[src/rtl/triangle_area_mc.sv]
// Multi-cycle shoelace triangle area: one shared multiplier, held valid/ready result.
// Define TRIANGLE_ORIENT_EN to produce the ccw/degenerate flags; otherwise they stay 0.
module triangle_area_mc #(
  parameter int W    = 11,
  parameter bit HALF = 1'b0
) (
  input  logic           CLOCK_50,
  input  logic           reset,
  input  logic           in_valid,
  output logic           in_ready,
  input  logic [W-1:0]   ax,
  input  logic [W-1:0]   ay,
  input  logic [W-1:0]   bx,
  input  logic [W-1:0]   by,
  input  logic [W-1:0]   cx,
  input  logic [W-1:0]   cy,
  output logic           out_valid,
  input  logic           out_ready,
  output logic [2*W-1:0] area,
  output logic           ccw,
  output logic           degenerate
);
  typedef enum logic [2:0] {IDLE, M0, M1, M2, FIN, DONE} state_t;

  typedef struct packed {
    logic [W-1:0] ax, ay, bx, by, cx, cy;
  } vtx_t;

  state_t                 state_q, state_d;
  vtx_t                   vtx_q, vtx_d;
  logic signed [2*W+2:0]  acc_q, acc_d;
  logic [2*W-1:0]         area_q, area_d;
  logic                   ccw_q, ccw_d;
  logic                   degen_q, degen_d;
  logic                   out_valid_q, out_valid_d;

  logic [W-1:0]           mul_a, sub_p, sub_n;
  logic signed [W:0]      diff;
  logic signed [2*W+1:0]  op_a, op_b, prod;
  logic signed [2*W+2:0]  prod_ext;
  logic [2*W+2:0]         mag;

  // The single multiplier: operands steered by which shoelace term is due.
  always_comb begin
    mul_a = '0;
    sub_p = '0;
    sub_n = '0;
    case (state_q)
      M0:      begin mul_a = vtx_q.ax; sub_p = vtx_q.by; sub_n = vtx_q.cy; end
      M1:      begin mul_a = vtx_q.bx; sub_p = vtx_q.cy; sub_n = vtx_q.ay; end
      M2:      begin mul_a = vtx_q.cx; sub_p = vtx_q.ay; sub_n = vtx_q.by; end
      default: ;
    endcase
    diff     = $signed({1'b0, sub_p}) - $signed({1'b0, sub_n});
    op_a     = {{(W+2){1'b0}}, mul_a};
    op_b     = {{(W+1){diff[W]}}, diff};
    prod     = op_a * op_b;
    prod_ext = {prod[2*W+1], prod};
    mag      = acc_q[2*W+2] ? -acc_q : acc_q;
  end

  always_comb begin
    state_d     = state_q;
    vtx_d       = vtx_q;
    acc_d       = acc_q;
    area_d      = area_q;
    ccw_d       = ccw_q;
    degen_d     = degen_q;
    out_valid_d = out_valid_q;
    case (state_q)
      IDLE: if (in_valid) begin
        vtx_d   = '{ax: ax, ay: ay, bx: bx, by: by, cx: cx, cy: cy};
        state_d = M0;
      end
      M0: begin acc_d = prod_ext;         state_d = M1;  end
      M1: begin acc_d = acc_q + prod_ext; state_d = M2;  end
      M2: begin acc_d = acc_q + prod_ext; state_d = FIN; end
      FIN: begin
        // |2A| never exceeds 2W bits, so the casts only drop zero bits.
        area_d = HALF ? (2*W)'(mag >> 1) : (2*W)'(mag);
`ifdef TRIANGLE_ORIENT_EN
        ccw_d   = !acc_q[2*W+2] && (acc_q != '0);
        degen_d = (acc_q == '0);
`endif
        out_valid_d = 1'b1;
        state_d     = DONE;
      end
      DONE: if (out_ready) begin
        out_valid_d = 1'b0;
        state_d     = IDLE;
      end
      default: state_d = IDLE;
    endcase
  end

  always_ff @(posedge CLOCK_50 or posedge reset) begin
    if (reset) begin
      state_q     <= IDLE;
      vtx_q       <= '0;
      acc_q       <= '0;
      area_q      <= '0;
      ccw_q       <= 1'b0;
      degen_q     <= 1'b0;
      out_valid_q <= 1'b0;
    end else begin
      state_q     <= state_d;
      vtx_q       <= vtx_d;
      acc_q       <= acc_d;
      area_q      <= area_d;
      ccw_q       <= ccw_d;
      degen_q     <= degen_d;
      out_valid_q <= out_valid_d;
    end
  end

  assign in_ready   = (state_q == IDLE);
  assign out_valid  = out_valid_q;
  assign area       = area_q;
  assign ccw        = ccw_q;
  assign degenerate = degen_q;
endmodule

[config.mk]
export PLATFORM = asap7
export DESIGN_NAME = triangle_area_mc
export DESIGN_NICKNAME = d
export VERILOG_FILES = /design/src/rtl/triangle_area_mc.sv
export SDC_FILE = /design/constraint.sdc
export NUM_CORES = 1
export LEC_CHECK = 0
export ABC_AREA = 1
export ABC_CLOCK_PERIOD_IN_PS = 1080
export BUFFER_PORTS_ARGS = -buffer_cell BUFx3_ASAP7_75t_R
export CORE_ASPECT_RATIO = 0.5
export CORE_MARGIN = 1
export CORE_UTILIZATION = 57
export CORNER = TC
export DETAILED_ROUTE_END_ITERATION = 6
export PLACE_DENSITY = 0.8
export SLEW_MARGIN = 10
export SYNTH_ARGS = -nofsm -noshare
export SYNTH_HDL_FRONTEND = slang
export SYNTH_SLANG_ARGS = --single-unit
export TNS_END_PERCENT = 5
[constraint.sdc]
# times in ps, capacitances in fF
create_clock -name CLOCK_50 -period 1080 [get_ports CLOCK_50]
set_input_delay 162 -clock CLOCK_50 [delete_from_list [all_inputs] [get_ports CLOCK_50]]
set_output_delay 162 -clock CLOCK_50 [all_outputs]
set_load 5 [all_outputs]
==> flow_summary.toml, run 1 <==
[status]
outcome = "finished, violations left"
violations = "negative setup slack"

[hold_path]
min_path_type = "reg -> reg"

[place]
place.port_buffers = 93
dp_slack_ps = -137
gp_congestion = 0.638
place_hpwl_um = 3280

[yosys]
syn_inst = 1702
synth_ff_type = "DFFASRHQNx1"
yosysWarnings = 1
yosysSeqAreaShare = 0.223
yosysTopAreaCellShare = 0.223
synth-seq-cells = 117
synth_cell_types = 43
ys_top_cells_by_count = "340 x INVx1, 200 x NOR2x1, 150 x AO21x1, 150 x NAND2x1, 117 x DFFASRHQNx1"
synth_largest_area_cell = "DFFASRHQNx1"
synth.most_common_cell = "INVx1"
async_flop_share = 1.00
synth.cell_area_um2 = 199
syn_area_per_cell_um2 = 0.117
netlist_top_cells_area = "DFFASRHQNx1 22%, FAx1 9.9%, NOR2x1 8.8%"

[setup_path]
start_kind = "flop"
rrSetupSlack_ps = -117
critPathCapture = "acc_q[24]"
r2r-end = "acc_q[24]"
reg2reg_from = "state_q[0]"
required_ps = 1136
cp_max_fo = 7
crit_path_end_kind = "flop"
cp_common_cell = "INVx1"
reg2reg_depth = 49
critPathArrivalTime_ps = 1253
cp_slowest_cell = "DFFASRHQNx1"
startpoint = "state_q[0]"
path_class = "reg -> reg"
slowest_delay_ps = 75

[layout]
nets = 2375
n_fill_cell = 1648
drive_gt1_frac = 0.349
ff_latch_area_um2 = 44.4
antennaDiodeCount = 0
synthToLayoutAreaGrowth_pct = 26.5
multi_input_area_um2 = 136

[timing]
worst_slack_ps = -117
slew_headroom = 0.227
period_minus_slack_ps = 1197
setup_violations = 11
worst_pin_slew_ps = 247
finalHoldViolCount = 0
clock_skew_ps = 13.7
finalCritPeriodShare = 1.11
max_clock_freq_mhz = 835
drv_slew = 0
rsz0062_at_grt = "yes"

[cts]
holdBufCountCts = 0
cts_sinks = 117
cts_htree_levels = 4
cts-buffers-inserted = 17
worstSkewPairLatency_ps = 86
clk_pin_slew_ps = 14
tritoncts = "built"
clock_path_buffers = 2
root_buffer = "BUFx8"

[route]
wl_per_cell_um = 1.77
dr_wl_m3_um = 2090
wl_m2_um = 1440
top_layer_used = "M7"
drtPass1Iterations = 4
drcViolationCount = 0
routed_wl_um = 4150
dr.first_iter.drc_count = 472
route.m4.wl_um = 517
drtAntennaViolNets = 0
vias_per_cell = 6.56
num_vias = 15400

[global_route]
track_usage = 0.122
grt_max_degree = 79
overflow = 0
grt_pass1_vias = 14600
grt_pass1_wl_um = 6880

[die]
coreArea_um2 = 342
die_w_um = 28.4
initial_core_util = 0.582
die_area_um2 = 433
pin_count = 96
die_y_um = 15.2
core.rowCount = 48

[run]
drv_cap = 0
-- worst min-delay path by stage --
stage / startpoint / end / slack [ps] / cells after the start
floorplan: acc_q[7] / acc_q[7] / 60 / 1
global placement: acc_q[7] / acc_q[7] / 62 / 1
detailed placement: acc_q[7] / acc_q[7] / 63 / 1
CTS: acc_q[7] / acc_q[7] / 63 / 1
global route: acc_q[7] / acc_q[7] / 65 / 1
finish: acc_q[7] / acc_q[7] / 63 / 1
-- layout by cell type, fill, tap and decap left out, types with 10 or more instances in the layout --
master	instances
AND2x2	93
AND3x1	65
AO21x1	150
AOI21x1	58
AOI22x1	11
BUFx16f	16
BUFx3	405
BUFx6f	22
DFFASRHQNx1	117
FAx1	97
INVx1	332
INVx2	10
NAND2x1	145
NAND2x2	14
NAND3x1	44
NOR2x1	195
NOR2x2	11
OA21x2	39
OAI21x1	69
OR3x1	11
TIEHIx1	117
XNOR2x2	21
XOR2x2	92
-- critical path: cells and delay by family (launching register included) --
family | cells | cell delay (ps)
flip-flops | 1 | 75
XOR/XNOR | 3 | 109
AO/OA/AOI/OAI | 10 | 200
AND/OR/NAND/NOR | 19 | 341
buffers and inverters | 12 | 234
adder cells (fa/ha/maj) | 5 | 199
-- repair_timing --
action,in CTS,in global routing
resized for setup,24,10
setup endpoints to repair,12,12
setup buffers,29,5
pin swaps,71,45
cloned,1,0
-- per-layer routing --
| metal | vias to the layer above | GRT usage |
|---|---|---|
| M1 | 5958 | - |
| M2 | 8331 | 0.291 |
| M3 | 985 | 0.251 |
| M4 | 95 | 0.0277 |
| M5 | 4 | 0.0234 |
| M6 | 2 | 0 |
| M7 | - | 0 |
-- logic make-up after synthesis --
group                    Yosys count  share of synthesized area
buffers and inverters            405                      0.101
flip-flops                       117                      0.223
AO/OA/AOI/OAI                    356                      0.189
XOR/XNOR                         114                     0.0918
other                              2                   0.000439
adder cells (fa/ha/maj)          101                      0.102
AND/OR/NAND/NOR                  607                      0.293
-- state kept, by name, indices dropped and copies added, names as in the netlist --
register / flops
out_valid: 1
vtx_q: 66
state_q: 3
area: 22
acc_q: 25
-- area by class of cell --
type,instances,share of cell area
clock inverter,15,0.0145
multi-input combinational,1178,0.538
tie,119,0.0207
tap,121,0.0140
timing repair buffer,431,0.155
sequential,117,0.176
clock buffer,17,0.0211
inverter,344,0.0605
-- metrics by stage --
stage	hold WS, ps	setup TNS, ps	instances	instance area, um^2	util
after floorplan	59.9	-920	1819	205	-
after global placement	61.9	-697	2275	238	0.697
after detailed placement	63.0	-957	2275	238	0.697
after CTS	62.9	-807	2337	251	0.734
after global routing	64.9	-1384	2342	252	0.736
final	63.0	-847	2342	252	0.736
Power of run 1 is left out: the tool's default activity adds up to more than one toggle a clock period on the data nets, which glitch-free logic cannot reach.
==> run 2: changes to the inputs <==
--- a/config.mk
+++ b/config.mk
@@ -5,7 +5,6 @@
 export SDC_FILE = /design/constraint.sdc
 export NUM_CORES = 1
 export LEC_CHECK = 0
-export ABC_AREA = 1
 export ABC_CLOCK_PERIOD_IN_PS = 1080
 export BUFFER_PORTS_ARGS = -buffer_cell BUFx3_ASAP7_75t_R
 export CORE_ASPECT_RATIO = 0.5
@@ -13,7 +12,7 @@
 export CORE_UTILIZATION = 57
 export CORNER = TC
 export DETAILED_ROUTE_END_ITERATION = 6
-export PLACE_DENSITY = 0.8
+export PLACE_DENSITY = 0.81
 export SLEW_MARGIN = 10
 export SYNTH_ARGS = -nofsm -noshare
 export SYNTH_HDL_FRONTEND = slang
==> run 2 against run 1 <==
Against the previous run:
- cell count shrank 7.7%
- highest routed layer is now M6
- worst hold slack better by 5.6 ps
- sequential share of layout area up 0.95 points
- synthesized cell count decreased by 5.4%
- the run still ends with negative setup slack unresolved
- synthesized area is 2.2% lower
- largest cell class unchanged
- clock skew down 2.0 ps
- critical path type unchanged
==> flow_summary.toml, run 2 <==
[status]
outcome = "finished, violations left"
violations = "negative setup slack"

[timing]
max_clock_freq_mhz = 771
finalHoldViolCount = 0
finalCritPeriodShare = 1.20
worst_pin_slew_ps = 286
rsz0062_at_grt = "yes"
slew_headroom = 0.106
setup_violations = 11
worst_slack_ps = -217
setup_tns_ps = -1382
drv_slew = 0
clock_skew_ps = 11.7
period_minus_slack_ps = 1297

[setup_path]
cp_top_family = "adder cells"
rrSetupSlack_ps = -217
crit_cells = 35
path_class = "reg -> reg"
start_kind = "flop"
cp_common_cell = "FAx1"
critPathArrivalTime_ps = 1367
crit_path_end_kind = "flop"
crit_buf_inv = 7
required_ps = 1149
cp_slowest_cell = "FAx1"
r2r-end = "acc_q[24]"
reg2reg_from = "state_q[0]"
reg2reg_depth = 35
cp_max_fo = 15
startpoint = "state_q[0]"
slowest_delay_ps = 76

[global_route]
grt_pass1_vias = 14700
overflow = 0
grt_max_degree = 77
track_usage = 0.124
grt_pass1_wl_um = 6960

[die]
core.rowCount = 48
die_w_um = 28.1
die_y_um = 15.1
coreArea_um2 = 338
die_area_um2 = 424
initial_core_util = 0.576
pin_count = 96

[cts]
tritoncts = "built"
root_buffer = "BUFx8"
cts-buffers-inserted = 17
worstSkewPairLatency_ps = 85
clk_pin_slew_ps = 13
holdBufCountCts = 0
clock_path_buffers = 2
cts_htree_levels = 4
cts_sinks = 117

[layout]
n_fill_cell = 1698
drive_gt1_frac = 0.441
layout_common_cells = "378 x BUFx3, 244 x INVx1, 137 x AO21x1"
antennaDiodeCount = 0
largest_register = "vtx_q"
synthToLayoutAreaGrowth_pct = 22.8
largest_register_ff_count = 66
nets = 2195
mostFrequentLayoutCell = "BUFx3"

[place]
gp_congestion = 0.600
place_hpwl_um = 3350
place.port_buffers = 93

[route]
dr.first_iter.drc_count = 412
num_vias = 15600
drtAntennaViolNets = 0
drtPass1Iterations = 4
vias_per_cell = 7.23
drcViolationCount = 0
wl_per_cell_um = 1.96
routed_wl_um = 4240

[yosys]
synth_largest_area_cell = "DFFASRHQNx1"
synth.most_common_cell = "INVx1"
synth_ff_type = "DFFASRHQNx1"
netlist_top_cells_area = "DFFASRHQNx1 23%, FAx1 10%, AO21x1 6.2%"
synth_cell_types = 50
yosysSeqAreaShare = 0.228
syn_inst = 1610
async_flop_share = 1.00
synth-seq-cells = 117
yosysTopAreaCellShare = 0.228
synth.cell_area_um2 = 195
yosysWarnings = 1
ys_top_cells_by_count = "246 x INVx1, 138 x AO21x1, 133 x AND2x2"
syn_area_per_cell_um2 = 0.121

[hold_path]
min_path_type = "reg -> reg"
hold_end = "out_valid"
hold_start = "out_valid"
whs_path_depth = 2

[run]
drv_cap = 0
-- run 2: logic make-up after synthesis --
family / synth area share
flip-flops: 0.228
AO/OA/AOI/OAI: 0.238
buffers and inverters: 0.101
adder cells (fa/ha/maj): 0.124
AND/OR/NAND/NOR: 0.220
XOR/XNOR: 0.0891
other: 0.000449
-- run 2: layout make-up --
cell class / count / area (um^2) / share of cell area
multi-input cells: 1128 / 131 / 0.548
flip-flops and latches: 117 / 44.4 / 0.185
repair buffers: 396 / 35.6 / 0.149
inverters: 249 / 11.0 / 0.0460
clock buffers: 18 / 5.51 / 0.0230
tie cells: 119 / 5.21 / 0.0218
well taps: 121 / 3.53 / 0.0148
clock inverters: 14 / 2.92 / 0.0122
-- run 2: worst reg2reg max path, delay by kind of cell (launching register included) --
kind / cells / stage delay (ps)
adder cells (fa/ha/maj): 11 / 497
AO/OA/AOI/OAI: 12 / 366
buffers and inverters: 7 / 186
XOR/XNOR: 2 / 86
flip-flops: 1 / 76
AND/OR/NAND/NOR: 3 / 73
-- run 2: timing repair --
action	4_1_cts	5_1_grt
setup buffers	9	1
setup endpoints to repair	12	13
gates resized for setup	10	2
pin swaps	19	4
-- run 2: worst max-delay path by stage --
stage,endpoint,slack [ps]
after CTS,acc_q[24],-204
after global placement,acc_q[24],-194
after global routing,acc_q[24],-267
final,acc_q[24],-217
after detailed placement,acc_q[24],-215
after floorplan,acc_q[24],-287
-- run 2: metrics by stage --
stage | setup slack, ps | util | hold WS (ps) | cell area, um^2 | cells
after CTS | -204 | 0.707 | 68.5 | 239 | 2161
after global routing | -267 | 0.707 | 72.1 | 239 | 2162
final | -217 | 0.707 | 68.6 | 239 | 2162
after global placement | -194 | 0.679 | 67.3 | 229 | 2120
after floorplan | -287 | - | 65.5 | 200 | 1727
after detailed placement | -215 | 0.679 | 69.0 | 229 | 2120
-- run 2: per-layer routing --
layer / wire, um / track usage
M6: 1 / 0
M7: 0 / 0
M5: 107 / 0.0246
M2: 1410 / 0.286
M3: 2180 / 0.262
M4: 542 / 0.0287
Power of run 2 is left out for the same reason.
==> run 3: changes to the inputs <==
--- a/config.mk
+++ b/config.mk
@@ -7,12 +7,13 @@
 export LEC_CHECK = 0
 export ABC_CLOCK_PERIOD_IN_PS = 1080
 export BUFFER_PORTS_ARGS = -buffer_cell BUFx3_ASAP7_75t_R
-export CORE_ASPECT_RATIO = 0.5
+export CELL_PAD_IN_SITES_DETAIL_PLACEMENT = 0
+export CELL_PAD_IN_SITES_GLOBAL_PLACEMENT = 2
 export CORE_MARGIN = 1
-export CORE_UTILIZATION = 57
+export CORE_UTILIZATION = 37
 export CORNER = TC
 export DETAILED_ROUTE_END_ITERATION = 6
-export PLACE_DENSITY = 0.81
+export PLACE_DENSITY = 0.8
 export SLEW_MARGIN = 10
 export SYNTH_ARGS = -nofsm -noshare
 export SYNTH_HDL_FRONTEND = slang
==> run 3 against run 2 <==
Against the previous run:
- the flow still finishes with violations (negative setup slack)
- first-iteration DRC count fell by 30%
- setup slack better by 26 ps
- non-clock buffer count up 35
- die area up 47%
- clock skew rose by 1.1 ps
==> flow_summary.toml, run 3 (synthesis gave the netlist of run 2 again) <==
[status]
outcome = "finished, violations left"
violations = "negative setup slack"

[place]
gp_congestion = 0.590
place.port_buffers = 93
place_hpwl_um = 3680

[timing]
slew_headroom = 0.265
worst_pin_slew_ps = 235
clock_skew_ps = 12.9
finalHoldViolCount = 0
timing.hold.ws_ps = 68.0
worst_slack_ps = -192
drv_slew = 0
setup_violations = 10
period_minus_slack_ps = 1272
max_clock_freq_mhz = 786
rsz0062_at_grt = "yes"
finalCritPeriodShare = 1.18

[route]
num_vias = 15100
routed_wl_um = 4520
drcViolationCount = 0
drtPass1Iterations = 4
vias_per_cell = 6.74
drtAntennaViolNets = 0
wl_per_cell_um = 2.01
dr.first_iter.drc_count = 288

[setup_path]
startpoint = "state_q[1]"
start_kind = "flop"
cp_common_cell = "FAx1"
crit_buf_inv = 8
path_class = "reg -> reg"
critPathArrivalTime_ps = 1345
slowest_delay_ps = 72
required_ps = 1153
crit_path_end_kind = "flop"
crit_cells = 38
cp_slowest_cell = "DFFASRHQNx1"
reg2reg_depth = 38
cp_max_fo = 6
reg2reg_from = "state_q[1]"
cp_top_family = "adder cells"

[cts]
clock_path_buffers = 2
tritoncts = "built"
cts_sinks = 117
clk_pin_slew_ps = 13
cts-buffers-inserted = 17
cts_htree_levels = 4
holdBufCountCts = 0
root_buffer = "BUFx8"
worstSkewPairLatency_ps = 86

[layout]
n_fill_cell = 2743
largest_register = "vtx_q"
nets = 2230
layout_common_cells = "409 x BUFx3, 245 x INVx1, 136 x AO21x1"
drive_gt1_frac = 0.450
antennaDiodeCount = 0
synthToLayoutAreaGrowth_pct = 24.4
ff_latch_area_um2 = 44.4
mostFrequentLayoutCell = "BUFx3"
largest_register_ff_count = 66
multi_input_area_um2 = 131

[die]
coreArea_um2 = 519
die_y_um = 24.9
die_area_um2 = 622
pin_count = 96
initial_core_util = 0.375
die_w_um = 24.9
core.rowCount = 84

[global_route]
overflow = 0
grt_pass1_vias = 14400
grt_max_degree = 67
track_usage = 0.0912
grt_pass1_wl_um = 7270

[hold_path]
hold_start = "out_valid"
whs_path_depth = 2
min_path_type = "reg -> reg"

[run]
drv_cap = 0
## run 3: final cells by class
type                            instances  area share
Tap cell                              168      0.0202
Inverter                              249      0.0453
Sequential cell                       117       0.183
Timing Repair Buffer                  431       0.160
Multi-Input combinational cell       1128       0.540
Clock inverter                         11     0.00536
Clock buffer                           21      0.0247
Tie cell                              119      0.0215
## run 3: routing by layer
metal,track usage,vias to the layer above,wire (um)
M1,-,5866,-
M2,0.197,8504,1680
M3,0.199,667,2410
M4,0.0234,88,320
M5,0.0219,0,117
M6,0,0,0
M7,0,-,0
## run 3: path summary, 6_finish.rpt
path | to | slack, ps
max | acc_q[24] | -192
min | out_valid | 68
max reg2reg | acc_q[24] | -192
min reg2reg | out_valid | 68
max in group asynchronous | vtx_q[61] | 791
min in group asynchronous | state_q[2] | 121
## run 3: through the flow
step | cell area (um^2) | setup WS (ps) | cells | setup TNS, ps | utilization
3_5_place_dp | 234 | -217 | 2201 | -1393 | 0.450
4_1_cts | 242 | -199 | 2242 | -1263 | 0.466
2_1_floorplan | 200 | -287 | 1727 | -1742 | -
3_3_place_gp | 234 | -200 | 2201 | -1251 | 0.450
6_report | 242 | -192 | 2244 | -1170 | 0.467
5_1_grt | 242 | -241 | 2244 | -1717 | 0.467
## run 3: worst reg2reg max path: cells and delay by family (launching register included)
family / cells / stage delay, ps
xor gates and xnor gates: 2 / 76
DFF: 1 / 72
and+or+nand+nor: 4 / 125
adders and majority gates: 13 / 495
buffers and inverters: 8 / 168
AOI/OAI and AO/OA: 11 / 326
## run 3: timing repair
| action | CTS | global route |
|---|---|---|
| gates resized for setup | 12 | 3 |
| setup buffers | 9 | 2 |
| setup endpoints to repair | 12 | 13 |
| pin swaps | 22 | 10 |
Power of run 3 is left out for the same reason.
